This design was run with modified .lib files in place of the original ASAP7 PDK's. Gate delays, capacitances and power were changed (see the excerpt below), so these are not the results of the original ASAP7. The PDK's .lef, .gds and wire RC files are unchanged.

$ cat src/rtl/instruction_fetch_stage_pkg.sv
// rtl/instruction_fetch_stage_pkg.sv - shared constants and types for the IF stage
package instruction_fetch_stage_pkg;

  localparam logic [31:0] IF_NOP_INSN = 32'h0000_0013;
  localparam logic [31:0] IF_RESET_PC = 32'h0000_0000;

  typedef enum logic [1:0] {
    S_BOOT = 2'd0,
    S_RUN  = 2'd1,
    S_MISS = 2'd2
  } if_state_t;

  // What the IF/ID register and pc do on the coming edge.
  typedef enum logic [1:0] {
    U_HOLD     = 2'd0,
    U_HAZARD   = 2'd1,
    U_REDIRECT = 2'd2,
    U_ADVANCE  = 2'd3
  } if_update_t;

  function automatic logic [31:0] byte_reverse(input logic [31:0] w);
    return {w[7:0], w[15:8], w[23:16], w[31:24]};
  endfunction

endpackage

$ cat src/rtl/instruction_fetch_stage_if.sv
// rtl/instruction_fetch_stage_if.sv - I-cache fetch port between IF stage and I-cache
interface instruction_fetch_stage_if;

  logic        ICACHE_ren;
  logic [29:0] ICACHE_addr;
  logic [31:0] ICACHE_rdata;
  logic        ICACHE_stall;

  modport master (
    output ICACHE_ren,
    output ICACHE_addr,
    input  ICACHE_rdata,
    input  ICACHE_stall
  );

  modport slave (
    input  ICACHE_ren,
    input  ICACHE_addr,
    output ICACHE_rdata,
    output ICACHE_stall
  );

endinterface

$ cat src/rtl/instruction_fetch_stage_sat_counter.sv
// rtl/instruction_fetch_stage_sat_counter.sv - saturating up-counter with synchronous clear
module sat_counter #(
  parameter int CNT_W = 16
) (
  input  logic             clk,
  input  logic             rst_n,
  input  logic             inc,
  input  logic             clr,
  output logic [CNT_W-1:0] count
);

  always_ff @(posedge clk) begin
    if (!rst_n || clr) begin
      count <= '0;
    end else if (inc && (count != {CNT_W{1'b1}})) begin
      count <= count + CNT_W'(1);
    end
  end

endmodule

$ cat src/rtl/instruction_fetch_stage.sv
// rtl/instruction_fetch_stage.sv - IF stage: owns pc, fetches from I-cache, drives IF/ID register
module instruction_fetch_stage
  import instruction_fetch_stage_pkg::*;
#(
  parameter logic [31:0] RESET_PC  = IF_RESET_PC,
  parameter bit          BYTE_SWAP = 1'b1,
  parameter logic [31:0] NOP_INSN  = IF_NOP_INSN,
  parameter int          CNT_W     = 16
) (
  input  logic                       clk,
  input  logic                       rst_n,
  input  logic                       memory_stall,
  instruction_fetch_stage_if.master  icache,
  input  logic [31:0]                branch_address,
  input  logic                       PC_src,
  input  logic                       IF_flush,
  input  logic                       PC_write,
  input  logic [31:0]                IF_DWrite,
  output logic [31:0]                instruction_1,
  output logic [31:0]                PC_1,
  output logic [CNT_W-1:0]           stall_cnt,
  output logic [CNT_W-1:0]           flush_cnt
);

  if_state_t   state_q, state_d;
  if_update_t  upd;
  logic [31:0] pc_q;
  logic [31:0] fetch_word;
  logic [31:0] redirect_pc;
  logic        fetch_ren;

  always_ff @(posedge clk) begin
    if (!rst_n) begin
      state_q <= S_BOOT;
    end else begin
      state_q <= state_d;
    end
  end

  always_comb begin
    state_d   = state_q;
    fetch_ren = 1'b0;
    case (state_q)
      S_BOOT: begin
        state_d = S_RUN;
      end
      S_RUN: begin
        fetch_ren = 1'b1;
        if (icache.ICACHE_stall) state_d = S_MISS;
      end
      S_MISS: begin
        fetch_ren = 1'b1;
        if (!icache.ICACHE_stall) state_d = S_RUN;
      end
      default: begin
        state_d = S_BOOT;
      end
    endcase
  end

  // Decode's redirect/flush is only honoured when the fetch actually completes
  // and no hazard is pending; otherwise decode re-presents it later.
  always_comb begin
    upd = U_HOLD;
    if (memory_stall || (state_q != S_RUN)) begin
      upd = U_HOLD;
    end else if (PC_write) begin
      upd = U_HAZARD;
    end else if (IF_flush || PC_src) begin
      upd = U_REDIRECT;
    end else begin
      upd = U_ADVANCE;
    end
  end

  always_comb begin
    fetch_word = icache.ICACHE_rdata;
    if (BYTE_SWAP) fetch_word = byte_reverse(icache.ICACHE_rdata);
  end

  assign redirect_pc = branch_address & 32'hFFFF_FFFC;

  always_ff @(posedge clk) begin
    if (!rst_n) begin
      pc_q          <= RESET_PC;
      instruction_1 <= NOP_INSN;
      PC_1          <= RESET_PC;
    end else begin
      case (upd)
        U_HAZARD: begin
          instruction_1 <= IF_DWrite;
        end
        U_REDIRECT: begin
          pc_q          <= redirect_pc;
          instruction_1 <= NOP_INSN;
          PC_1          <= pc_q;
        end
        U_ADVANCE: begin
          pc_q          <= pc_q + 32'd4;
          instruction_1 <= fetch_word;
          PC_1          <= pc_q;
        end
        default: begin
        end
      endcase
    end
  end

  assign icache.ICACHE_ren  = fetch_ren;
  assign icache.ICACHE_addr = pc_q[31:2];

  sat_counter #(.CNT_W(CNT_W)) u_stall_cnt (
    .clk   (clk),
    .rst_n (rst_n),
    .inc   (memory_stall),
    .clr   (1'b0),
    .count (stall_cnt)
  );

  sat_counter #(.CNT_W(CNT_W)) u_flush_cnt (
    .clk   (clk),
    .rst_n (rst_n),
    .inc   (upd == U_REDIRECT),
    .clr   (1'b0),
    .count (flush_cnt)
  );

endmodule

$ cat src/flat_wrapper.sv
// flat-port wrapper written by rule: the top's interface ports become plain ports
module instruction_fetch_stage_flat import instruction_fetch_stage_pkg::*;
#(
  parameter logic [31:0] RESET_PC  = IF_RESET_PC,
  parameter bit          BYTE_SWAP = 1'b1,
  parameter logic [31:0] NOP_INSN  = IF_NOP_INSN,
  parameter int          CNT_W     = 16
)
  (clk, rst_n, memory_stall, branch_address, PC_src, IF_flush, PC_write, IF_DWrite, instruction_1, PC_1, stall_cnt, flush_cnt, icache_ICACHE_ren, icache_ICACHE_addr, icache_ICACHE_rdata, icache_ICACHE_stall);
  instruction_fetch_stage_if icache_i ();
  input  logic clk;
  input  logic rst_n;
  input  logic memory_stall;
  input  logic [31:0] branch_address;
  input  logic PC_src;
  input  logic IF_flush;
  input  logic PC_write;
  input  logic [31:0] IF_DWrite;
  output logic [31:0] instruction_1;
  output logic [31:0] PC_1;
  output logic [CNT_W-1:0] stall_cnt;
  output logic [CNT_W-1:0] flush_cnt;
  output wire logic [$bits(icache_i.ICACHE_ren)-1:0] icache_ICACHE_ren;
  output wire logic [$bits(icache_i.ICACHE_addr)-1:0] icache_ICACHE_addr;
  input wire logic [$bits(icache_i.ICACHE_rdata)-1:0] icache_ICACHE_rdata;
  input wire logic [$bits(icache_i.ICACHE_stall)-1:0] icache_ICACHE_stall;
  assign icache_ICACHE_ren = icache_i.ICACHE_ren;
  assign icache_ICACHE_addr = icache_i.ICACHE_addr;
  assign icache_i.ICACHE_rdata = icache_ICACHE_rdata;
  assign icache_i.ICACHE_stall = icache_ICACHE_stall;
  instruction_fetch_stage #(.RESET_PC(RESET_PC), .BYTE_SWAP(BYTE_SWAP), .NOP_INSN(NOP_INSN), .CNT_W(CNT_W)) u_core (.clk(clk), .rst_n(rst_n), .memory_stall(memory_stall), .icache(icache_i), .branch_address(branch_address), .PC_src(PC_src), .IF_flush(IF_flush), .PC_write(PC_write), .IF_DWrite(IF_DWrite), .instruction_1(instruction_1), .PC_1(PC_1), .stall_cnt(stall_cnt), .flush_cnt(flush_cnt));
endmodule
$ cat config.mk
export PLATFORM = asap7
export DESIGN_NAME = instruction_fetch_stage_flat
export DESIGN_NICKNAME = d
export VERILOG_FILES = /design/src/rtl/instruction_fetch_stage_pkg.sv /design/src/rtl/instruction_fetch_stage_if.sv /design/src/rtl/instruction_fetch_stage_sat_counter.sv /design/src/rtl/instruction_fetch_stage.sv /design/src/flat_wrapper.sv
export SDC_FILE = /design/constraint.sdc
export NUM_CORES = 1
export LEC_CHECK = 0
export ABC_CLOCK_PERIOD_IN_PS = 190
export BC_NLDM_LIB_FILES = /design/modified/asap7sc7p5t_AO_RVT_FF_nldm_211120.lib /design/modified/asap7sc7p5t_INVBUF_RVT_FF_nldm_220122.lib /design/modified/asap7sc7p5t_OA_RVT_FF_nldm_211120.lib /design/modified/asap7sc7p5t_SIMPLE_RVT_FF_nldm_211120.lib /design/modified/asap7sc7p5t_SEQ_RVT_FF_nldm_220123.lib
export BUFFER_PORTS_ARGS = -buffer_cell BUFx2_ASAP7_75t_R
export CAP_MARGIN = 10
export CORE_MARGIN = 3
export CORE_UTILIZATION = 45
export CORNER = BC
export DETAILED_ROUTE_END_ITERATION = 6
export PLACE_DENSITY = 0.81
export SYNTH_ARGS = -nofsm -noshare
export SYNTH_HDL_FRONTEND = slang
export SYNTH_SLANG_ARGS = --single-unit
$ cat constraint.sdc
# times in ps, capacitances in fF
create_clock -name clk -period 190 [get_ports clk]
set_clock_uncertainty 20 [all_clocks]
set_input_delay 28.5 -clock clk [delete_from_list [all_inputs] [get_ports clk]]
set_output_delay 28.5 -clock clk [all_outputs]
set_load 2 [all_outputs]
$ cat asap7_excerpts/config.mk
# Some lines of asap7/config.mk
# The design's config.mk overrides what is set with ?=.
export DONT_USE_CELLS          = *x1p*_ASAP7* *xp*_ASAP7*
export DONT_USE_CELLS          += SDF* ICG*
export PLACE_DENSITY ?= 0.60
export MIN_ROUTING_LAYER       ?= M2
export MIN_CLK_ROUTING_LAYER   ?= M4
export MAX_ROUTING_LAYER       ?= M7
$ cat asap7_excerpts/tech.lef
# Some lines of asap7/lef/asap7_tech_1x_201209.lef
LAYER M2
  TYPE ROUTING ;
  DIRECTION HORIZONTAL ;
  WIDTH 0.018 ;
  PITCH 0.045 0.036 ;
END M2
LAYER M3
  TYPE ROUTING ;
  DIRECTION VERTICAL ;
  PITCH 0.036 ;
  WIDTH 0.018 ;
END M3
LAYER M4
  TYPE ROUTING ;
  DIRECTION HORIZONTAL ;
  PITCH 0.048 ;
  WIDTH 0.024 ;
END M4
LAYER M5
  TYPE ROUTING ;
  DIRECTION VERTICAL ;
  PITCH 0.048 ;
  WIDTH 0.024 ;
END M5
LAYER M6
  TYPE ROUTING ;
  DIRECTION HORIZONTAL ;
  PITCH 0.064 ;
  WIDTH 0.032 ;
END M6
LAYER M7
  TYPE ROUTING ;
  DIRECTION VERTICAL ;
  PITCH 0.064 ;
  WIDTH 0.032 ;
  TYPE ROUTING ;
  DIRECTION VERTICAL ;
END M7
# Some lines of asap7/lef/asap7sc7p5t_28_R_1x_220121a.lef
SITE asap7sc7p5t
  CLASS CORE ;
  SIZE 0.054 BY 0.270 ;
END asap7sc7p5t
$ cat asap7_excerpts/setRC.tcl
# Some lines of asap7/setRC.tcl
# kohm/um and fF/um, for estimates until the routed wires are extracted.
set_layer_rc -layer M2 -resistance 4.62311E-02 -capacitance 1.84542E-01
set_layer_rc -layer M3 -resistance 3.63251E-02 -capacitance 1.53955E-01
set_layer_rc -layer M4 -resistance 2.03083E-02 -capacitance 1.89434E-01
set_layer_rc -layer M5 -resistance 1.93005E-02 -capacitance 1.71593E-01
set_layer_rc -layer M6 -resistance 1.18619E-02 -capacitance 1.76146E-01
set_layer_rc -layer M7 -resistance 1.25311E-02 -capacitance 1.47030E-01
set_wire_rc -signal -resistance 3.23151E-02 -capacitance 1.73323E-01
set_wire_rc -clock -resistance 5.13971E-02 -capacitance 1.44549E-01
$ cat asap7_excerpts/modified/cells.lib
/* Modified .lib (not the original ASAP7 values) */
/* An excerpt, not the whole library; the values are the modified ones that the flow read. It holds,
   for a selection of cell families, the type with the most instances after synthesis of run 1. Some
   cells of the worst setup path after layout of run 1 are included. Some of that path's arcs have
   their delay table, with only the index points near the path's slews and loads. Of an arc's
   conditions, only those that set its delay on the path are kept. Further tables are examples, with
   their first few index points only. Units and nominal conditions, the same in each file, are given
   once. Everything else is left out. */
/* /design/modified/asap7sc7p5t_AO_RVT_FF_nldm_211120.lib (modified) */
library (asap7sc7p5t_AO_RVT_FF_nldm_211120) {
  delay_model : table_lookup;
  capacitive_load_unit (1,ff);
  leakage_power_unit : "1pW";
  time_unit : "1ps";
  voltage_unit : "1V";
  nom_voltage : 0.77;
  lu_table_template (delay_template_7x7_x1) {
    variable_1 : input_net_transition;
    variable_2 : total_output_net_capacitance;
  }
  cell (AO221x1_ASAP7_75t_R) {
    area : 0.1458;
    leakage_power () {
      value : 42.6988;
    }
    pin (Y) {
      direction : output;
      function : "(A1 * A2) + (B1 * B2) + (C)";
      max_capacitance : 46.08;
      timing () {
        related_pin : "B2";
        timing_sense : positive_unate;
        timing_type : combinational;
        when : "(A1 * !A2 * B1 * !C)";
        cell_rise (delay_template_7x7_x1) {
          index_1 ("10, 20");
          index_2 ("0.72, 1.44");
          values ( \
            "10.7717, 12.357", \
            "11.8425, 13.4185" \
          );
        }
      }
    }
    pin (A1) {
      direction : input;
      capacitance : 0.634522;
      rise_capacitance : 0.625425;
      fall_capacitance : 0.634522;
    }
    pin (A2) {
      direction : input;
      capacitance : 0.593157;
      rise_capacitance : 0.589715;
      fall_capacitance : 0.593157;
    }
    pin (B1) {
      direction : input;
      capacitance : 0.690226;
      rise_capacitance : 0.690209;
      fall_capacitance : 0.690226;
    }
    pin (B2) {
      direction : input;
      capacitance : 0.650479;
      rise_capacitance : 0.650479;
      fall_capacitance : 0.644338;
    }
    pin (C) {
      direction : input;
      capacitance : 0.646639;
      rise_capacitance : 0.637292;
      fall_capacitance : 0.646639;
    }
  }
}
/* /design/modified/asap7sc7p5t_INVBUF_RVT_FF_nldm_220122.lib (modified) */
library (asap7sc7p5t_INVBUF_RVT_FF_nldm_211120) {
  lu_table_template (delay_template_7x7_x1) {
    variable_1 : input_net_transition;
    variable_2 : total_output_net_capacitance;
  }
  power_lut_template (power_template_7x7_x1) {
    variable_1 : input_transition_time;
    variable_2 : total_output_net_capacitance;
  }
  cell (BUFx2_ASAP7_75t_R) {
    area : 0.0729;
    leakage_power () {
      value : 48.708;
    }
    pin (Y) {
      direction : output;
      function : "A";
      max_capacitance : 92.16;
      timing () {
        related_pin : "A";
        timing_sense : positive_unate;
        timing_type : combinational;
        cell_rise (delay_template_7x7_x1) {
          index_1 ("5, 10, 20");
          index_2 ("1.44, 2.88");
          values ( \
            "8.9831, 10.6021", \
            "10.0625, 11.6773", \
            "11.9754, 13.5801" \
          );
        }
      }
    }
    pin (A) {
      direction : input;
      capacitance : 0.68668;
      rise_capacitance : 0.68668;
      fall_capacitance : 0.68628;
    }
  }
  cell (BUFx6f_ASAP7_75t_R) {
    area : 0.1458;
    pin (Y) {
      direction : output;
      function : "A";
      max_capacitance : 184.32;
      timing () {
        related_pin : "A";
        timing_sense : positive_unate;
        timing_type : combinational;
        cell_rise (delay_template_7x7_x1) {
          index_1 ("20, 40");
          index_2 ("11.52, 23.04, 46.08");
          values ( \
            "13.9473, 17.7453, 25.0578", \
            "16.4634, 20.26, 27.6076" \
          );
        }
      }
    }
    pin (A) {
      direction : input;
      capacitance : 1.58646;
      rise_capacitance : 1.58646;
      fall_capacitance : 1.58225;
    }
  }
  cell (INVx1_ASAP7_75t_R) {
    area : 0.04374;
    leakage_power () {
      value : 21.8529;
    }
    pin (Y) {
      direction : output;
      function : "!A";
      max_capacitance : 46.08;
      timing () {
        related_pin : "A";
        timing_sense : negative_unate;
        timing_type : combinational;
        cell_rise (delay_template_7x7_x1) {
          index_1 ("10, 20, 40");
          index_2 ("2.88, 5.76");
          values ( \
            "11.5811, 18.5728", \
            "14.7884, 21.7837", \
            "19.7254, 28.1599" \
          );
        }
      }
      internal_power () {
        related_pin : "A";
        rise_power (power_template_7x7_x1) {
          index_1 ("5, 10");
          index_2 ("0.72, 1.44");
          values ( \
            "0.154553, 0.159175", \
            "0.148808, 0.15159" \
          );
        }
      }
    }
    pin (A) {
      direction : input;
      capacitance : 0.656367;
      rise_capacitance : 0.656331;
      fall_capacitance : 0.656367;
    }
  }
}
/* /design/modified/asap7sc7p5t_OA_RVT_FF_nldm_211120.lib (modified) */
library (asap7sc7p5t_OA_RVT_FF_nldm_211120) {
  lu_table_template (delay_template_7x7_x1) {
    variable_1 : input_net_transition;
    variable_2 : total_output_net_capacitance;
  }
  power_lut_template (power_template_7x7_x1) {
    variable_1 : input_transition_time;
    variable_2 : total_output_net_capacitance;
  }
  cell (OA211x2_ASAP7_75t_R) {
    area : 0.11664;
    leakage_power () {
      value : 75.8103;
    }
    pin (Y) {
      direction : output;
      function : "(A1 * B * C) + (A2 * B * C)";
      max_capacitance : 92.16;
      timing () {
        related_pin : "B";
        timing_sense : positive_unate;
        timing_type : combinational;
        when : "(A1 * !A2 * C)";
        cell_rise (delay_template_7x7_x1) {
          index_1 ("5, 10, 20");
          index_2 ("1.44, 2.88, 5.76");
          values ( \
            "18.7862, 21.4875, 25.9776", \
            "19.7444, 22.4448, 26.9369", \
            "21.7514, 24.4523, 28.9406" \
          );
        }
      }
      internal_power () {
        related_pin : "C";
        when : "(!A1 * A2 * B)";
        rise_power (power_template_7x7_x1) {
          index_1 ("5, 10");
          index_2 ("1.44, 2.88");
          values ( \
            "0.333782, 0.342508", \
            "0.330687, 0.339117" \
          );
        }
      }
    }
    pin (A1) {
      direction : input;
      capacitance : 0.643988;
      rise_capacitance : 0.6386;
      fall_capacitance : 0.643988;
    }
    pin (A2) {
      direction : input;
      capacitance : 0.678799;
      rise_capacitance : 0.67838;
      fall_capacitance : 0.678799;
    }
    pin (B) {
      direction : input;
      capacitance : 0.52005;
      rise_capacitance : 0.52005;
      fall_capacitance : 0.512046;
    }
    pin (C) {
      direction : input;
      capacitance : 0.532241;
      rise_capacitance : 0.532241;
      fall_capacitance : 0.522579;
    }
  }
}
/* /design/modified/asap7sc7p5t_SIMPLE_RVT_FF_nldm_211120.lib (modified) */
library (asap7sc7p5t_SIMPLE_RVT_FF_nldm_250407) {
  lu_table_template (delay_template_7x7) {
    variable_1 : input_net_transition;
    variable_2 : total_output_net_capacitance;
  }
  cell (AND3x1_ASAP7_75t_R) {
    area : 0.08748;
    cell_leakage_power : 31.5963;
    leakage_power () {
      value : 31.5963;
    }
    pin (Y) {
      direction : output;
      function : "(A * B * C)";
      max_capacitance : 46.08;
    }
    pin (A) {
      direction : input;
      capacitance : 0.594523;
      rise_capacitance : 0.593704;
      fall_capacitance : 0.594523;
    }
    pin (B) {
      direction : input;
      capacitance : 0.557327;
      rise_capacitance : 0.557327;
      fall_capacitance : 0.547161;
    }
    pin (C) {
      direction : input;
      capacitance : 0.587329;
      rise_capacitance : 0.587329;
      fall_capacitance : 0.576465;
    }
  }
  cell (AND4x1_ASAP7_75t_R) {
    area : 0.10206;
    pin (Y) {
      direction : output;
      function : "(A * B * C * D)";
      max_capacitance : 46.08;
      timing () {
        related_pin : "B";
        timing_sense : positive_unate;
        timing_type : combinational;
        cell_rise (delay_template_7x7) {
          index_1 ("10, 20, 40");
          index_2 ("1.44, 2.88, 5.76");
          values ( \
            "14.2391, 17.0899, 22.0412", \
            "15.3969, 18.248, 23.1984", \
            "17.2762, 20.1885, 25.2371" \
          );
        }
      }
    }
    pin (A) {
      direction : input;
      capacitance : 0.598407;
      rise_capacitance : 0.597313;
      fall_capacitance : 0.598407;
    }
    pin (B) {
      direction : input;
      capacitance : 0.558612;
      rise_capacitance : 0.558612;
      fall_capacitance : 0.549018;
    }
    pin (C) {
      direction : input;
      capacitance : 0.557021;
      rise_capacitance : 0.557021;
      fall_capacitance : 0.546575;
    }
    pin (D) {
      direction : input;
      capacitance : 0.573351;
      rise_capacitance : 0.573351;
      fall_capacitance : 0.562242;
    }
  }
  cell (MAJx2_ASAP7_75t_R) {
    area : 0.13122;
    cell_leakage_power : 92.6681;
    leakage_power () {
      value : 92.6681;
    }
    pin (Y) {
      direction : output;
      function : "(A * B) + (A * C) + (B * C)";
      max_capacitance : 92.16;
      timing () {
        related_pin : "A";
        timing_sense : positive_unate;
        timing_type : combinational;
        cell_rise (delay_template_7x7) {
          index_1 ("5, 10, 20");
          index_2 ("1.44, 2.88, 5.76");
          values ( \
            "11.8895, 13.729, 16.8758", \
            "12.9229, 14.7595, 17.8986", \
            "14.9669, 16.7981, 19.9299" \
          );
        }
      }
    }
    pin (A) {
      direction : input;
      capacitance : 0.633685;
      rise_capacitance : 0.633685;
      fall_capacitance : 0.633392;
    }
    pin (B) {
      direction : input;
      capacitance : 1.20067;
      rise_capacitance : 1.19006;
      fall_capacitance : 1.20067;
    }
    pin (C) {
      direction : input;
      capacitance : 1.03398;
      rise_capacitance : 1.03153;
      fall_capacitance : 1.03398;
    }
  }
  cell (NAND2x1_ASAP7_75t_R) {
    area : 0.08748;
    cell_leakage_power : 27.7487;
    leakage_power () {
      value : 27.7487;
    }
    pin (Y) {
      direction : output;
      function : "(!A) + (!B)";
      max_capacitance : 46.08;
      timing () {
        related_pin : "A";
        timing_sense : negative_unate;
        timing_type : combinational;
        cell_rise (delay_template_7x7) {
          index_1 ("5, 10, 20");
          index_2 ("0.72, 1.44, 2.88");
          values ( \
            "7.28964, 9.17177, 12.8303", \
            "8.83034, 10.7237, 14.4072", \
            "11.5566, 13.8094, 17.6382" \
          );
        }
      }
    }
    pin (A) {
      direction : input;
      capacitance : 1.03582;
      rise_capacitance : 1.03582;
      fall_capacitance : 1.0035;
    }
    pin (B) {
      direction : input;
      capacitance : 1.03733;
      rise_capacitance : 1.03578;
      fall_capacitance : 1.03733;
    }
  }
  cell (NOR2x1_ASAP7_75t_R) {
    area : 0.08748;
    cell_leakage_power : 19.7253;
    leakage_power () {
      value : 19.7253;
    }
    pin (Y) {
      direction : output;
      function : "(!A * !B)";
      max_capacitance : 46.08;
      timing () {
        related_pin : "A";
        timing_sense : negative_unate;
        timing_type : combinational;
        cell_rise (delay_template_7x7) {
          index_1 ("5, 10, 20");
          index_2 ("0.72, 1.44, 2.88");
          values ( \
            "5.14832, 6.5817, 9.3852", \
            "6.07307, 7.5522, 10.3697", \
            "7.26445, 9.02797, 12.1587" \
          );
        }
      }
    }
    pin (A) {
      direction : input;
      capacitance : 0.871552;
      rise_capacitance : 0.8422;
      fall_capacitance : 0.871552;
    }
    pin (B) {
      direction : input;
      capacitance : 0.883352;
      rise_capacitance : 0.883352;
      fall_capacitance : 0.881784;
    }
  }
  cell (OR3x1_ASAP7_75t_R) {
    area : 0.08748;
    cell_leakage_power : 34.9472;
    leakage_power () {
      value : 34.9472;
    }
    pin (Y) {
      direction : output;
      function : "(A) + (B) + (C)";
      max_capacitance : 46.08;
      timing () {
        related_pin : "A";
        timing_sense : positive_unate;
        timing_type : combinational;
        cell_rise (delay_template_7x7) {
          index_1 ("5, 10, 20");
          index_2 ("0.72, 1.44");
          values ( \
            "7.38929, 8.92891", \
            "8.43023, 9.9718", \
            "9.85206, 11.4158" \
          );
        }
      }
    }
    pin (A) {
      direction : input;
      capacitance : 0.601399;
      rise_capacitance : 0.601399;
      fall_capacitance : 0.60027;
    }
    pin (B) {
      direction : input;
      capacitance : 0.564132;
      rise_capacitance : 0.553343;
      fall_capacitance : 0.564132;
    }
    pin (C) {
      direction : input;
      capacitance : 0.594567;
      rise_capacitance : 0.58251;
      fall_capacitance : 0.594567;
    }
  }
  cell (TIELOx1_ASAP7_75t_R) {
    area : 0.04374;
    cell_leakage_power : 0.842978;
    leakage_power () {
      value : 0.842978;
    }
    pin (L) {
      direction : output;
      function : "0";
    }
  }
  cell (XNOR2x2_ASAP7_75t_R) {
    area : 0.16038;
    cell_leakage_power : 95.7063;
    leakage_power () {
      value : 95.7063;
    }
    pin (Y) {
      direction : output;
      function : "(A * B) + (!A * !B)";
      max_capacitance : 92.16;
      timing () {
        related_pin : "A";
        timing_sense : non_unate;
        timing_type : combinational;
        cell_rise (delay_template_7x7) {
          index_1 ("5, 10, 20");
          index_2 ("1.44, 2.88");
          values ( \
            "14.5147, 16.1019", \
            "15.3235, 16.9144", \
            "16.739, 18.328" \
          );
        }
      }
    }
    pin (A) {
      direction : input;
      capacitance : 1.10388;
      rise_capacitance : 1.09735;
      fall_capacitance : 1.10388;
    }
    pin (B) {
      direction : input;
      capacitance : 1.03463;
      rise_capacitance : 1.03463;
      fall_capacitance : 0.936581;
    }
  }
}
/* /design/modified/asap7sc7p5t_SEQ_RVT_FF_nldm_220123.lib (modified) */
library (asap7sc7p5t_SEQ_RVT_FF_nldm_220123) {
  lu_table_template (delay_template_7x7) {
    variable_1 : input_net_transition;
    variable_2 : total_output_net_capacitance;
  }
  power_lut_template (passive_power_template_7x1) {
    variable_1 : input_transition_time;
  }
  cell (DFFHQNx1_ASAP7_75t_R) {
    area : 0.2916;
    leakage_power () {
      value : 97.9537;
    }
    pin (QN) {
      direction : output;
      function : "IQN";
      max_capacitance : 46.08;
      timing () {
        related_pin : "CLK";
        timing_sense : non_unate;
        timing_type : rising_edge;
        cell_fall (delay_template_7x7) {
          index_1 ("5, 10");
          index_2 ("2.88, 5.76");
          values ( \
            "33.2524, 40.3404", \
            "34.476, 41.5632" \
          );
        }
      }
    }
    pin (CLK) {
      direction : input;
      capacitance : 0.422828;
      rise_capacitance : 0.419134;
      fall_capacitance : 0.422828;
      internal_power () {
        when : "(!D * !QN)";
        fall_power (passive_power_template_7x1) {
          index_1 ("5, 10, 20");
          values ( \
            "0.854027, 0.847134, 0.840998" \
          );
        }
      }
    }
    pin (D) {
      direction : input;
      capacitance : 0.503293;
      rise_capacitance : 0.503293;
      fall_capacitance : 0.501597;
    }
    ff (IQN,IQNN) {
      clocked_on : "CLK";
      next_state : "!D";
    }
  }
}
# results with the modified .lib
# Cells and area after synthesis of run 1, for the excerpt's cell types
# synth_cells_by_type
cell_type,n,area_um2
INVx1,133,5.817
DFFHQNx1,126,36.742
OA211x2,75,8.748
BUFx2,55,4.010
NAND2x1,49,4.287
AO221x1,35,5.103
OR3x1,31,2.712
AND3x1,26,2.274
NOR2x1,8,0.700
XNOR2x2,7,1.123
AND4x1,5,0.510
MAJx2,1,0.131
TIELOx1,1,0.044
types not in the excerpt (21),176,18.969
total,728,91.169

# Cell delays on the worst setup path of the routed design of run 1
# With extracted wires. A load is pins plus wire; the timer also models wire resistance, so a delay can differ from the table's value at that load.
# layout_launch
path_type,reg-to-reg
launch_clk_at_ps,43.0
# layout_arcs
cell_type,pins,edges,input_wire_delay_ps,input_transition_ps,fanout,load_fF,cell_delay_ps
DFFHQNx1,CLK to QN,rise to fall,0.0,6.8,5,3.91,36.1
INVx1,A to Y,fall to rise,0.2,24.5,4,3.11,16.4
AND4x1,B to Y,rise to rise,0.2,22.1,2,2.19,17.0
AND2x2,B to Y,rise to rise,0.1,11.6,15,14.18,18.6
BUFx6f,A to Y,rise to rise,3.8,31.4,14,11.53,14.5
AO221x1,B2 to Y,rise to rise,1.4,12.4,1,0.82,11.2
BUFx2,A to Y,rise to rise,0.1,6.6,1,0.95,8.8
OA211x2,B to Y,rise to rise,0.2,4.3,1,1.16,18.1
BUFx2,A to Y,rise to rise,0.2,9.0,1,0.64,8.9
# layout_capture
arrival_ps,198.7
t_required_ps,204.7
setup_slack_ps,5.9

# results with the modified .lib
==> reports/qor.txt, run 1 <==
outcome: finished, final reports clean
Clock Sinks: 126
Hold Slack: 1.91 ps
Synth area leaders: DFFHQNx1, OA211x2, INVx1
largest net degree at the start of global routing: 53
hold_buf cts: 161
first-pass GRT wire length: 4340 um
Peak VDD IR: 8.78 mV
relative slew slack: 0.798
Final Cell Area: 128 um2
CTS tree: built
dominant synthesized flop cell: DFFHQNx1
Multi-input gate area: 44.4 um2
Cell variety after synth: 34
M4 Wirelength: 380 um
Synth top area share: 0.403
Register-to-Register Setup Slack: 6 ps
Rows: 51
share of cells above drive strength 1: 0.533
Final setup viols: 0
Die Area: 409 um2
power per cell area: 23,400 nW/um2
RSZ-0062 raised after global routing: no
post-CTS setup buffer count: 0
hpwl dp: 2190 um
most frequent cell after synthesis: INVx1
Post-Route WL: 2930 um
crit path time final: 184 ps
M2 Wirelength: 922 um
Cells after Synth: 728
# IOs: 230
CTS Buf Count: 17
fill cell count: 945
HP Class: in -> reg
DR WL/cell: 2.36 um
Pins Over Slew Limit: 0
initial core utilization: 0.466
Worst Path Class, Setup: reg -> reg
area grow syn2layout: 40.2%
Die W: 20.2 um
placed cell areas: 111 um2
clk slew on worst S/H paths: 7 ps
register cell area after layout: 36.8 um2
clk buf depth: 2
via count: 8,638
GPL Wtd Cong: 0.550
DRT Pass-1 Iters: 4
Tightest Pin Transition: 64.5 ps
placed cells: 1,051
Yosys warnings: 1
Yosys reg bits: 126
Root Buffer: BUFx4
drt first-iter violations: 255
total grt overflow: 0
post-synthesis average cell area: 0.125 um2
Yosys top cell by area: DFFHQNx1
IO Port Bufs: 225
vias in the first global route: 8,085
synth cell count leaders: INVx1, DFFHQNx1, OA211x2
Final Hold Viols: 0
die height: 20.2 um
remaining antenna violation count: 0
NumNets Final: 1,232
fin util: 0.654
Max-cap violations: 0
CP required: 205 ps
Tcrit/Tclk final: 0.969
CORE AREA: 196 um2
asr flop ratio synth: 0
H-tree levels: 4
Seq/Total Area, Yosys: 0.403
CTS-repair resized insts: 0
final non-filler cell total: 1,244
setup TNS: 0 ps
CP peak stage delay: 36 ps
DRC: 0
crit-path max FO: 15
crit path cell chain: INVx1, AND4x1, AND2x2, BUFx6f, AO221x1, BUFx2, OA211x2, BUFx2
WP data arrival: 199 ps
Max Clock Freq: 5430 MHz
M3 Wirelength: 1330 um
Worst path slowest cell: DFFHQNx1
Post-Syn Area: 91.2 um2
Leakage: 50.2 nW
Worst Setup End Kind: flop
CP startpoint kind: flop
GRT Util Overall: 0.0836
vias per inst: 6.94
antenna cells: 0
insertion delay to the later sink of the worst-skew pair: 44 ps
cell mode on critical path: BUFx2
==> layout make-up <==
| type | instances | area share |
|---|---|---|
| clock buffers | 20 | 0.0309 |
| well taps | 102 | 0.0233 |
| tie cells | 2 | 0.000684 |
| inverters | 133 | 0.0455 |
| flip-flops and latches | 126 | 0.287 |
| repair buffers | 438 | 0.259 |
| clock inverters | 12 | 0.00570 |
| multi-input cells | 411 | 0.347 |
==> placed cells by master, fill, tap and decap left out, types with 5 or more instances in the layout <==
master    Yosys  routed
BUFx10        0      16
AO22x1       17      17
OAI21x1      27      27
AND2x2       15      15
XNOR2x2       7       7
NOR2x1        8       8
OR3x1        31      31
INVx2         0       6
AO21x1       16      16
OR2x2        17      17
AND4x1        5       5
AND3x1       26      26
DFFHQNx1    126     125
OA21x2       18      18
AO32x1       12      12
OR4x1        29      29
OR5x1         6       6
BUFx6f        0       8
OA211x2      75      75
BUFx2        55     386
AO221x1      35      35
BUFx3         2      44
INVx1       133     135
NAND2x1      49      49
==> power by group <==
part           switching [mW]  internal, mW  leakage [nW]  total, mW
Combinational           0.195         0.296          34.4      0.491
Sequential             0.0177          1.25          13.4       1.27
Clock                   0.391         0.844          2.39       1.23
Total                   0.604          2.39          50.2       3.00
==> logic make-up after synthesis <==
logic type	share of synthesized area
compound gates	0.270
buf+inv	0.110
simple gates	0.201
fa+ha+maj	0.00144
other cells	0.000480
flops	0.403
xor+xnor	0.0141
==> through the flow <==
step           power [mW]  worst slack (ps)
6_report             3.00              5.93
5_1_grt              3.05              1.43
4_1_cts              3.00              6.67
3_5_place_dp         1.68              9.34
3_3_place_gp         1.68              10.3
2_1_floorplan        1.53             -7.63
==> path summary, 6_finish.rpt <==
kind                                             start                                        end  cells past startpoint
max                     u_core.state_q[0]$_SDFFE_PN0P_      u_core.instruction_1[28]$_SDFFE_PN0P_                      8
min                                             PC_src   u_core.u_flush_cnt.count[8]$_SDFFE_PN0P_                      6
max reg2reg             u_core.state_q[0]$_SDFFE_PN0P_      u_core.instruction_1[28]$_SDFFE_PN0P_                      8
min reg2reg  u_core.u_flush_cnt.count[15]$_SDFFE_PN0P_  u_core.u_flush_cnt.count[15]$_SDFFE_PN0P_                      1
==> critical path, delay by kind of cell, from the launching register on <==
family,cells,cell delay (ps)
AOI/OAI and AO/OA,2,29
buffers and inverters,4,49
DFF,1,36
and+or+nand+nor,2,36
==> flip-flops by register name, indices dropped and copies added (netlist names) <==
register                  flops
u_core.state_q                2
u_core.PC_1                  30
u_core.pc_q                  30
u_core.instruction_1         32
u_core.u_stall_cnt.count     16
u_core.u_flush_cnt.count     16
==> metal layers <==
layer	part of all wire	vias up	track usage
M3	0.45	619	0.160
M4	0.13	190	0.0416
M5	0.10	0	0.0513
M2	0.31	4472	0.158
M1	-	3357	-
M6	0	0	0
M7	0	-	0
No activity file was read; power rests on OpenSTA's default activity.
==> run 2, diff against run 1 <==
CORE_UTILIZATION = 40   (was 45)
PLACE_DENSITY = 0.74   (was 0.81)
# results with the modified .lib
==> run 2 against run 1 <==
  * Critical path depth fell by 1
  * First-iteration DRC count grew 7.8%
  * Sequential power about the same
  * Combinational power rose by 3%
  * Clock-buffer cell count shrank 1
  * Global-route usage down 0.56 points
  * Setup slack worse by 1.7 ps
  * Routed wire length is 2.6% higher
==> reports/qor.txt, run 2 (synthesized netlist as in run 1, its figures left out) <==
outcome: finished, final reports clean
Overall Power: 3.01 mW (+0.36%)
vias in the first global route: 8,212 (+1.6%)
Leakage: 51.2 nW (+1.9%)
GR Layer Usage M2: 0.143 (-0.0147)
remaining antenna violation count: 0 (unchanged)
crit path time final: 186 ps (+1.65 ps)
Tcrit/Tclk final: 0.977 (+0.00869)
post-CTS setup buffer count: 0 (unchanged)
first-pass GRT wire length: 4450 um (+2.5%)
depth of the most critical reg-to-reg path: 7 (-1)
crit-path max FO: 8 (-7)
# IOs: 230 (unchanged)
GR Util M4: 0.0420 (+0.000449)
Peak VDD IR: 8.21 mV (-6.6%)
DRC: 0 (unchanged)
IO Port Bufs: 225 (unchanged)
initial core utilization: 0.407 (-0.0587)
CTS tree: built
hpwl dp: 2180 um (-0.55%)
via count: 8,678 (+0.46%)
switching power total: 0.629 mW (+4.1%)
largest registers: u_core.instruction_1 x32, u_core.PC_1 x30, u_core.pc_q x30
power per cell area: 23,100 nW/um2 (-1.5%)
M3 Usage GRT: 0.152 (-0.00876)
relative slew slack: 0.761 (-0.0378)
Worst path slowest cell: DFFHQNx1
CP bufs+invs: 2 (-2)
Die W: 21.1 um (+4.3%)
Tightest Pin Transition: 76.6 ps (+12.1 ps)
fill cell count: 1,124 (+19%)
Post-Route WL: 3010 um (+2.6%)
Largest register FFs: 32 (unchanged)
RSZ-0062 raised after global routing: no
H-tree levels: 4 (unchanged)
DRT Pass-1 Iters: 5 (+1)
Hold Crit Depth: 5 (-1)
drt first-iter violations: 275 (+7.8%)
Worst Setup End Kind: flop
vias per inst: 6.78 (-2.3%)
CP peak stage delay: 30 ps (-6 ps)
CP required: 208 ps (+4 ps)
insertion delay to the later sink of the worst-skew pair: 45 ps (about the same)
placed cell areas: 112 um2 (+0.26%)
total grt overflow: 0 (unchanged)
switching share of total power: 0.209 (+0.00754)
Max Clock Freq: 5380 MHz (-0.89%)
Rows: 55 (+7.8%)
area grow syn2layout: 42.9%
die height: 21.1 um (+4.3%)
Pins Over Slew Limit: 0 (unchanged)
CORE AREA: 224 um2 (+14%)
Final Cell Area: 130 um2 (+1.9%)
Stages on worst setup path: 7 (-1)
clk buf depth: 2 (unchanged)
Root Buffer: BUFx4
Max-cap violations: 0 (unchanged)
Worst Path Class, Setup: reg -> reg
largest net degree at the start of global routing: 48 (-9.4%)
GPL Wtd Cong: 0.546 (-0.67%)
crit path cell chain: OR5x1, BUFx6f, OR4x1, OR2x6, OA211x2, AO221x1, BUFx2
Final Hold Viols: 0 (unchanged)
share of cells above drive strength 1: 0.546 (+0.0125)
antenna cells: 0 (unchanged)
Final setup viols: 0 (unchanged)
HP Class: in -> reg
commonest cells after routing, fill and taps aside: BUFx2, INVx1, DFFHQNx1
Die Area: 445 um2 (+8.7%)
Top reg by flops: u_core.instruction_1
Most Used Layer, Global Route: M3
clock power share: 0.409 (-0.003)
WP data arrival: 204 ps (+5 ps)
DR WL/cell: 2.35 um (-0.18%)
crit-path leading delay family: simple AND/OR/NAND/NOR gates
setup TNS: 0 ps (unchanged)
GRT Util Overall: 0.0780 (-0.00563)
most common cell after layout, fill and taps aside: BUFx2
CTS Buf Count: 17 (unchanged)
Comb pwr share: 0.169 (+0.005)
clk slew on worst S/H paths: 7 ps (about the same)
CP startpoint kind: flop
Clock Sinks: 126 (unchanged)
cell-internal power: 2.38 mW (-0.59%)
NumNets Final: 1,260 (+2.3%)
Sequential Power Share: 0.422 (-0.002)
[run 2: cell count changes in the layout (fill, tap and decap cells not counted), sizes merged]
cell	previous run	this run
BUF	458	485
[run 2: final cells by class]
cell class                 instances  area, um2  share of cell area
clock buffer                      19       3.81              0.0292
clock inverter                    12      0.875             0.00672
inverter                         133       5.82              0.0447
multi-input combinational        411       44.5               0.341
sequential                       126       36.8               0.282
tap                              110       3.21              0.0246
tie                                2     0.0875            0.000672
timing repair buffer             466       35.3               0.271
[run 2: metal layers]
layer  vias up  routed length [um]
M2        4493                 954
M6           4                   0
M1        3412                   -
M7           -                   0
M3         570                1390
M5           4                 283
M4         195                 379
[run 2: worst reg2reg max path, stage delays in order, from the launching register on]
cell	delay, ps
DFFHQNx1	30
OR5x1	30
BUFx6f	12
OR4x1	27
OR2x6	18
OA211x2	22
AO221x1	14
BUFx2	9
[run 2: path summary, 6_finish.rpt]
| path | from | slack [ps] | to |
|---|---|---|---|
| max | u_core.pc_q[6]$_SDFFE_PN0P_ | 4 | u_core.pc_q[31]$_SDFFE_PN0P_ |
| min | branch_address[3] | 2 | u_core.pc_q[3]$_SDFFE_PN0P_ |
| max reg2reg | u_core.pc_q[6]$_SDFFE_PN0P_ | 4 | u_core.pc_q[31]$_SDFFE_PN0P_ |
| min reg2reg | u_core.u_flush_cnt.count[15]$_SDFFE_PN0P_ | 10 | u_core.u_flush_cnt.count[15]$_SDFFE_PN0P_ |
[run 2: timing repair]
action,in CTS,in global routing
setup endpoints to repair,0,1
resized for setup,0,1
hold buffers,186,3
endpoints found under the hold margin,64,3
[run 2: power by group through the flow]
stage	Sequential [mW]	Combinational, mW	Clock [mW]
after floorplan	1.30	0.231	0
after global placement	1.29	0.389	0
after detailed placement	1.29	0.390	0
after CTS	1.27	0.504	1.25
after global routing	1.27	0.527	1.28
final	1.27	0.507	1.23
[run 2: metrics by stage]
step | utilization | setup slack, ps | hold WS (ps) | instances
finish | 0.582 | 4.28 | 2.03 | 1279
global route | 0.582 | 1.05 | -0.238 | 1279
CTS | 0.581 | 3.56 | 0.0359 | 1276
detailed placement | 0.499 | 13.6 | 9.14 | 1059
global placement | 0.499 | 13.7 | 9.10 | 1059
floorplan | - | -7.63 | 6.01 | 729
==> run 3, diff against run 2 <==
ABC_AREA = 1   (was not set)
# results with the modified .lib
==> run 3 against run 2 <==
  * Sequential share of layout area down 2.3 points
  * Synthesized cell count rose by 11%
  * Critical path type unchanged
  * Routed wire length up 4.5%
  * Sequential power is essentially flat
  * Via count increased by 6.9%
  * Critical endpoint is now u_core.pc_q[19]$_SDFFE_PN0P_
  * Die area is 6.0% higher
  * Largest power group is now clock
  * Power grew 8.6%
  * Global-route usage fell by 0.24 points
==> reports/qor.txt, run 3 <==
depth of the most critical reg-to-reg path: 10 (+3)
register cell area after layout: 36.7 um2 (about the same)
M4 Wirelength: 356 um (-6.1%)
first-pass GRT wire length: 4590 um (+3.2%)
CORE AREA: 241 um2 (+7.7%)
Cells after Synth: 809 (+11%)
DRT Pass-1 Iters: 4 (-1)
Worst R2R Start: u_core.state_q[0]$_SDFFE_PN0P_
Yosys top cell by area: DFFHQNx1
Cell variety after synth: 34 (unchanged)
Max-cap violations: 0 (unchanged)
antenna cells: 0 (unchanged)
setup TNS: 0 ps (unchanged)
initial core utilization: 0.410 (+0.00249)
Yosys warnings: 1 (unchanged)
Root Buffer: BUFx4
relative slew slack: 0.785 (+0.0246)
HP Class: in -> reg
IO Port Bufs: 225 (unchanged)
CP peak stage delay: 31 ps (about the same)
largest family of logic cells by synthesized area: compound AO/OA/AOI/OAI gates
Final Cell Area: 142 um2 (+8.9%)
vias in the first global route: 8,537 (+4.0%)
CP Launch Point: u_core.state_q[0]$_SDFFE_PN0P_
DR WL/cell: 2.20 um (-6.5%)
Synth area leaders: DFFHQNx1, OA21x2, AND3x1
insertion delay to the later sink of the worst-skew pair: 45 ps (about the same)
M2 Wirelength: 1070 um (+12%)
Top reg by flops: u_core.instruction_1
Final setup viols: 0 (unchanged)
Multi-input gate area: 51.3 um2 (+15%)
Largest register FFs: 32 (unchanged)
Simple-Gate Fraction of Synth Area: 0.229 (+0.0281)
total grt overflow: 0 (unchanged)
fin util: 0.589 (+0.00653)
placed cells: 1,122 (+5.9%)
H-tree levels: 4 (unchanged)
most frequent cell after synthesis: DFFHQNx1
Hold Slack: 2.05 ps (+0.0172 ps)
Post-Route WL: 3140 um (+4.5%)
Max Clock Freq: 5360 MHz (-0.38%)
die height: 21.7 um (+2.9%)
post-synthesis average cell area: 0.122 um2 (-2.5%)
Final Hold Viols: 0 (unchanged)
clk slew on worst S/H paths: 8 ps (about the same)
final non-filler cell total: 1,429 (+12%)
Post-Syn Area: 98.8 um2 (+8.4%)
synth cell count leaders: DFFHQNx1, INVx1, AND3x1
xor and xnor area share after synthesis: 0.0162 (+0.00216)
Worst Setup End Kind: flop
Seq/Total Area, Yosys: 0.372 (-0.0312)
hpwl dp: 2220 um (+1.8%)
drt first-iter violations: 222 (-19%)
largest registers: u_core.instruction_1 x32, u_core.PC_1 x30, u_core.pc_q x30
WP data arrival: 205 ps (about the same)
Rows: 57 (+3.6%)
clk buf depth: 2 (unchanged)
DRC: 0 (unchanged)
CP required: 209 ps (about the same)
Pins Over Slew Limit: 0 (unchanged)
Worst Path Class, Setup: reg -> reg
remaining antenna violation count: 0 (unchanged)
crit path time final: 186 ps (+0.710 ps)
outcome: finished, final reports clean
crit path cell chain: INVx1, AND3x2, AND2x4, INVx3, BUFx6f, AO22x1, BUFx2, AO21x1, AND2x2, BUFx2
commonest cells after routing, fill and taps aside: BUFx2, DFFHQNx1, INVx1
compound-cell area share of the yosys netlist: 0.272 (+0.00167)
GRT Util Overall: 0.0755 (-0.00244)
Clock Sinks: 126 (unchanged)
Leakage: 54.0 nW (+5.6%)
cell mode on critical path: BUFx2
post-CTS setup buffer count: 0 (unchanged)
Tightest Pin Transition: 68.7 ps (-7.87 ps)
power per cell area: 23,000 nW/um2 (-0.35%)
Synth top area share: 0.372 (-0.0312)
Worst path slowest cell: DFFHQNx1
Reg-to-Reg End: u_core.pc_q[19]$_SDFFE_PN0P_
M3 Wirelength: 1460 um (+5.0%)
largest net degree at the start of global routing: 39 (-19%)
Hold Path Origin: branch_address[22]
NumNets Final: 1,406 (+12%)
CP startpoint kind: flop
CTS Buf Count: 17 (unchanged)
asr flop ratio synth: 0 (unchanged)
GPL Wtd Cong: 0.538 (-1.4%)
Hold Path Sink: u_core.pc_q[22]$_SDFFE_PN0P_
Tcrit/Tclk final: 0.981 (+0.00374)
vias per inst: 6.49 (-4.3%)
Peak VDD IR: 7.48 mV (-8.9%)
share of cells above drive strength 1: 0.538 (-0.00736)
adder-cell share of the synthesized area: 0.00133 (-0.000111)
via count: 9,275 (+6.9%)
Die W: 21.7 um (+2.9%)
dominant synthesized flop cell: DFFHQNx1
crit-path max FO: 20 (+12)
CTS tree: built
fill cell count: 1,200 (+6.8%)
area grow syn2layout: 43.6%
Hold Crit Depth: 7 (+2)
Die Area: 472 um2 (+6.0%)
Register-to-Register Setup Slack: 4 ps (about the same)
placed cell areas: 117 um2 (+4.4%)
Yosys reg bits: 126 (unchanged)
most common cell after layout, fill and taps aside: BUFx2
# IOs: 230 (unchanged)
-- run 3: repair_timing --
action,4_1_cts,5_1_grt
hold endpoints to repair,83,45
hold buffers,232,44
setup endpoints to repair,0,2
gates resized for setup,0,1
-- run 3: how the worst max path moves through the flow --
stage                                          endpoint  depth (start not counted)  slack (ps)
4_1_cts                    u_core.pc_q[19]$_SDFFE_PN0P_                         10           4
3_5_place_dp               u_core.pc_q[10]$_SDFFE_PN0P_                          8          10
3_3_place_gp               u_core.pc_q[10]$_SDFFE_PN0P_                          8          13
2_1_floorplan  u_core.u_stall_cnt.count[7]$_SDFFE_PN0P_                          8          33
5_1_grt                    u_core.pc_q[19]$_SDFFE_PN0P_                         10        -0.8
6_report                   u_core.pc_q[19]$_SDFFE_PN0P_                         10           4
-- run 3: report_power, final --
part	internal (mW)	total, mW	switching (mW)	leakage (nW)
Combinational	0.368	0.599	0.232	38.0
Clock	0.988	1.39	0.399	2.70
Sequential	1.25	1.28	0.0263	13.4
Total	2.61	3.26	0.657	54.0
-- run 3: critical path: cells and delay by family (launching register included) --
kind | cells | cell delay [ps]
AO/OA/AOI/OAI | 2 | 22
AND/OR/NAND/NOR | 3 | 42
flip-flops | 1 | 31
buffers and inverters | 5 | 57
-- run 3: routing by layer --
metal,share of wire,vias to the layer above,GRT usage
M7,0,-,0
M6,0.00064,0,0
M5,0.082,4,0.0409
M4,0.11,226,0.0397
M3,0.47,642,0.145
M2,0.34,4737,0.145
M1,-,3666,-
-- run 3: area by class of cell --
| cell class | count | share of cell area |
|---|---|---|
| timing repair buffer | 521 | 0.273 |
| multi-input combinational | 492 | 0.361 |
| clock buffer | 23 | 0.0328 |
| tie | 2 | 0.000616 |
| inverter | 143 | 0.0469 |
| clock inverter | 8 | 0.00360 |
| sequential | 126 | 0.259 |
| tap | 114 | 0.0234 |
-- run 3: cells by family after synthesis --
family / Yosys count
compound gates: 235
xor+xnor: 10
fa+ha+maj: 1
simple gates: 246
other cells: 1
buf+inv: 190
flops: 126
-- run 3: stage by stage --
stage	total power, mW	setup WS [ps]
final	3.26	3.57
after global routing	3.33	-0.756
after CTS	3.25	3.86
after detailed placement	1.72	10.3
after global placement	1.72	12.9
after floorplan	1.58	32.5
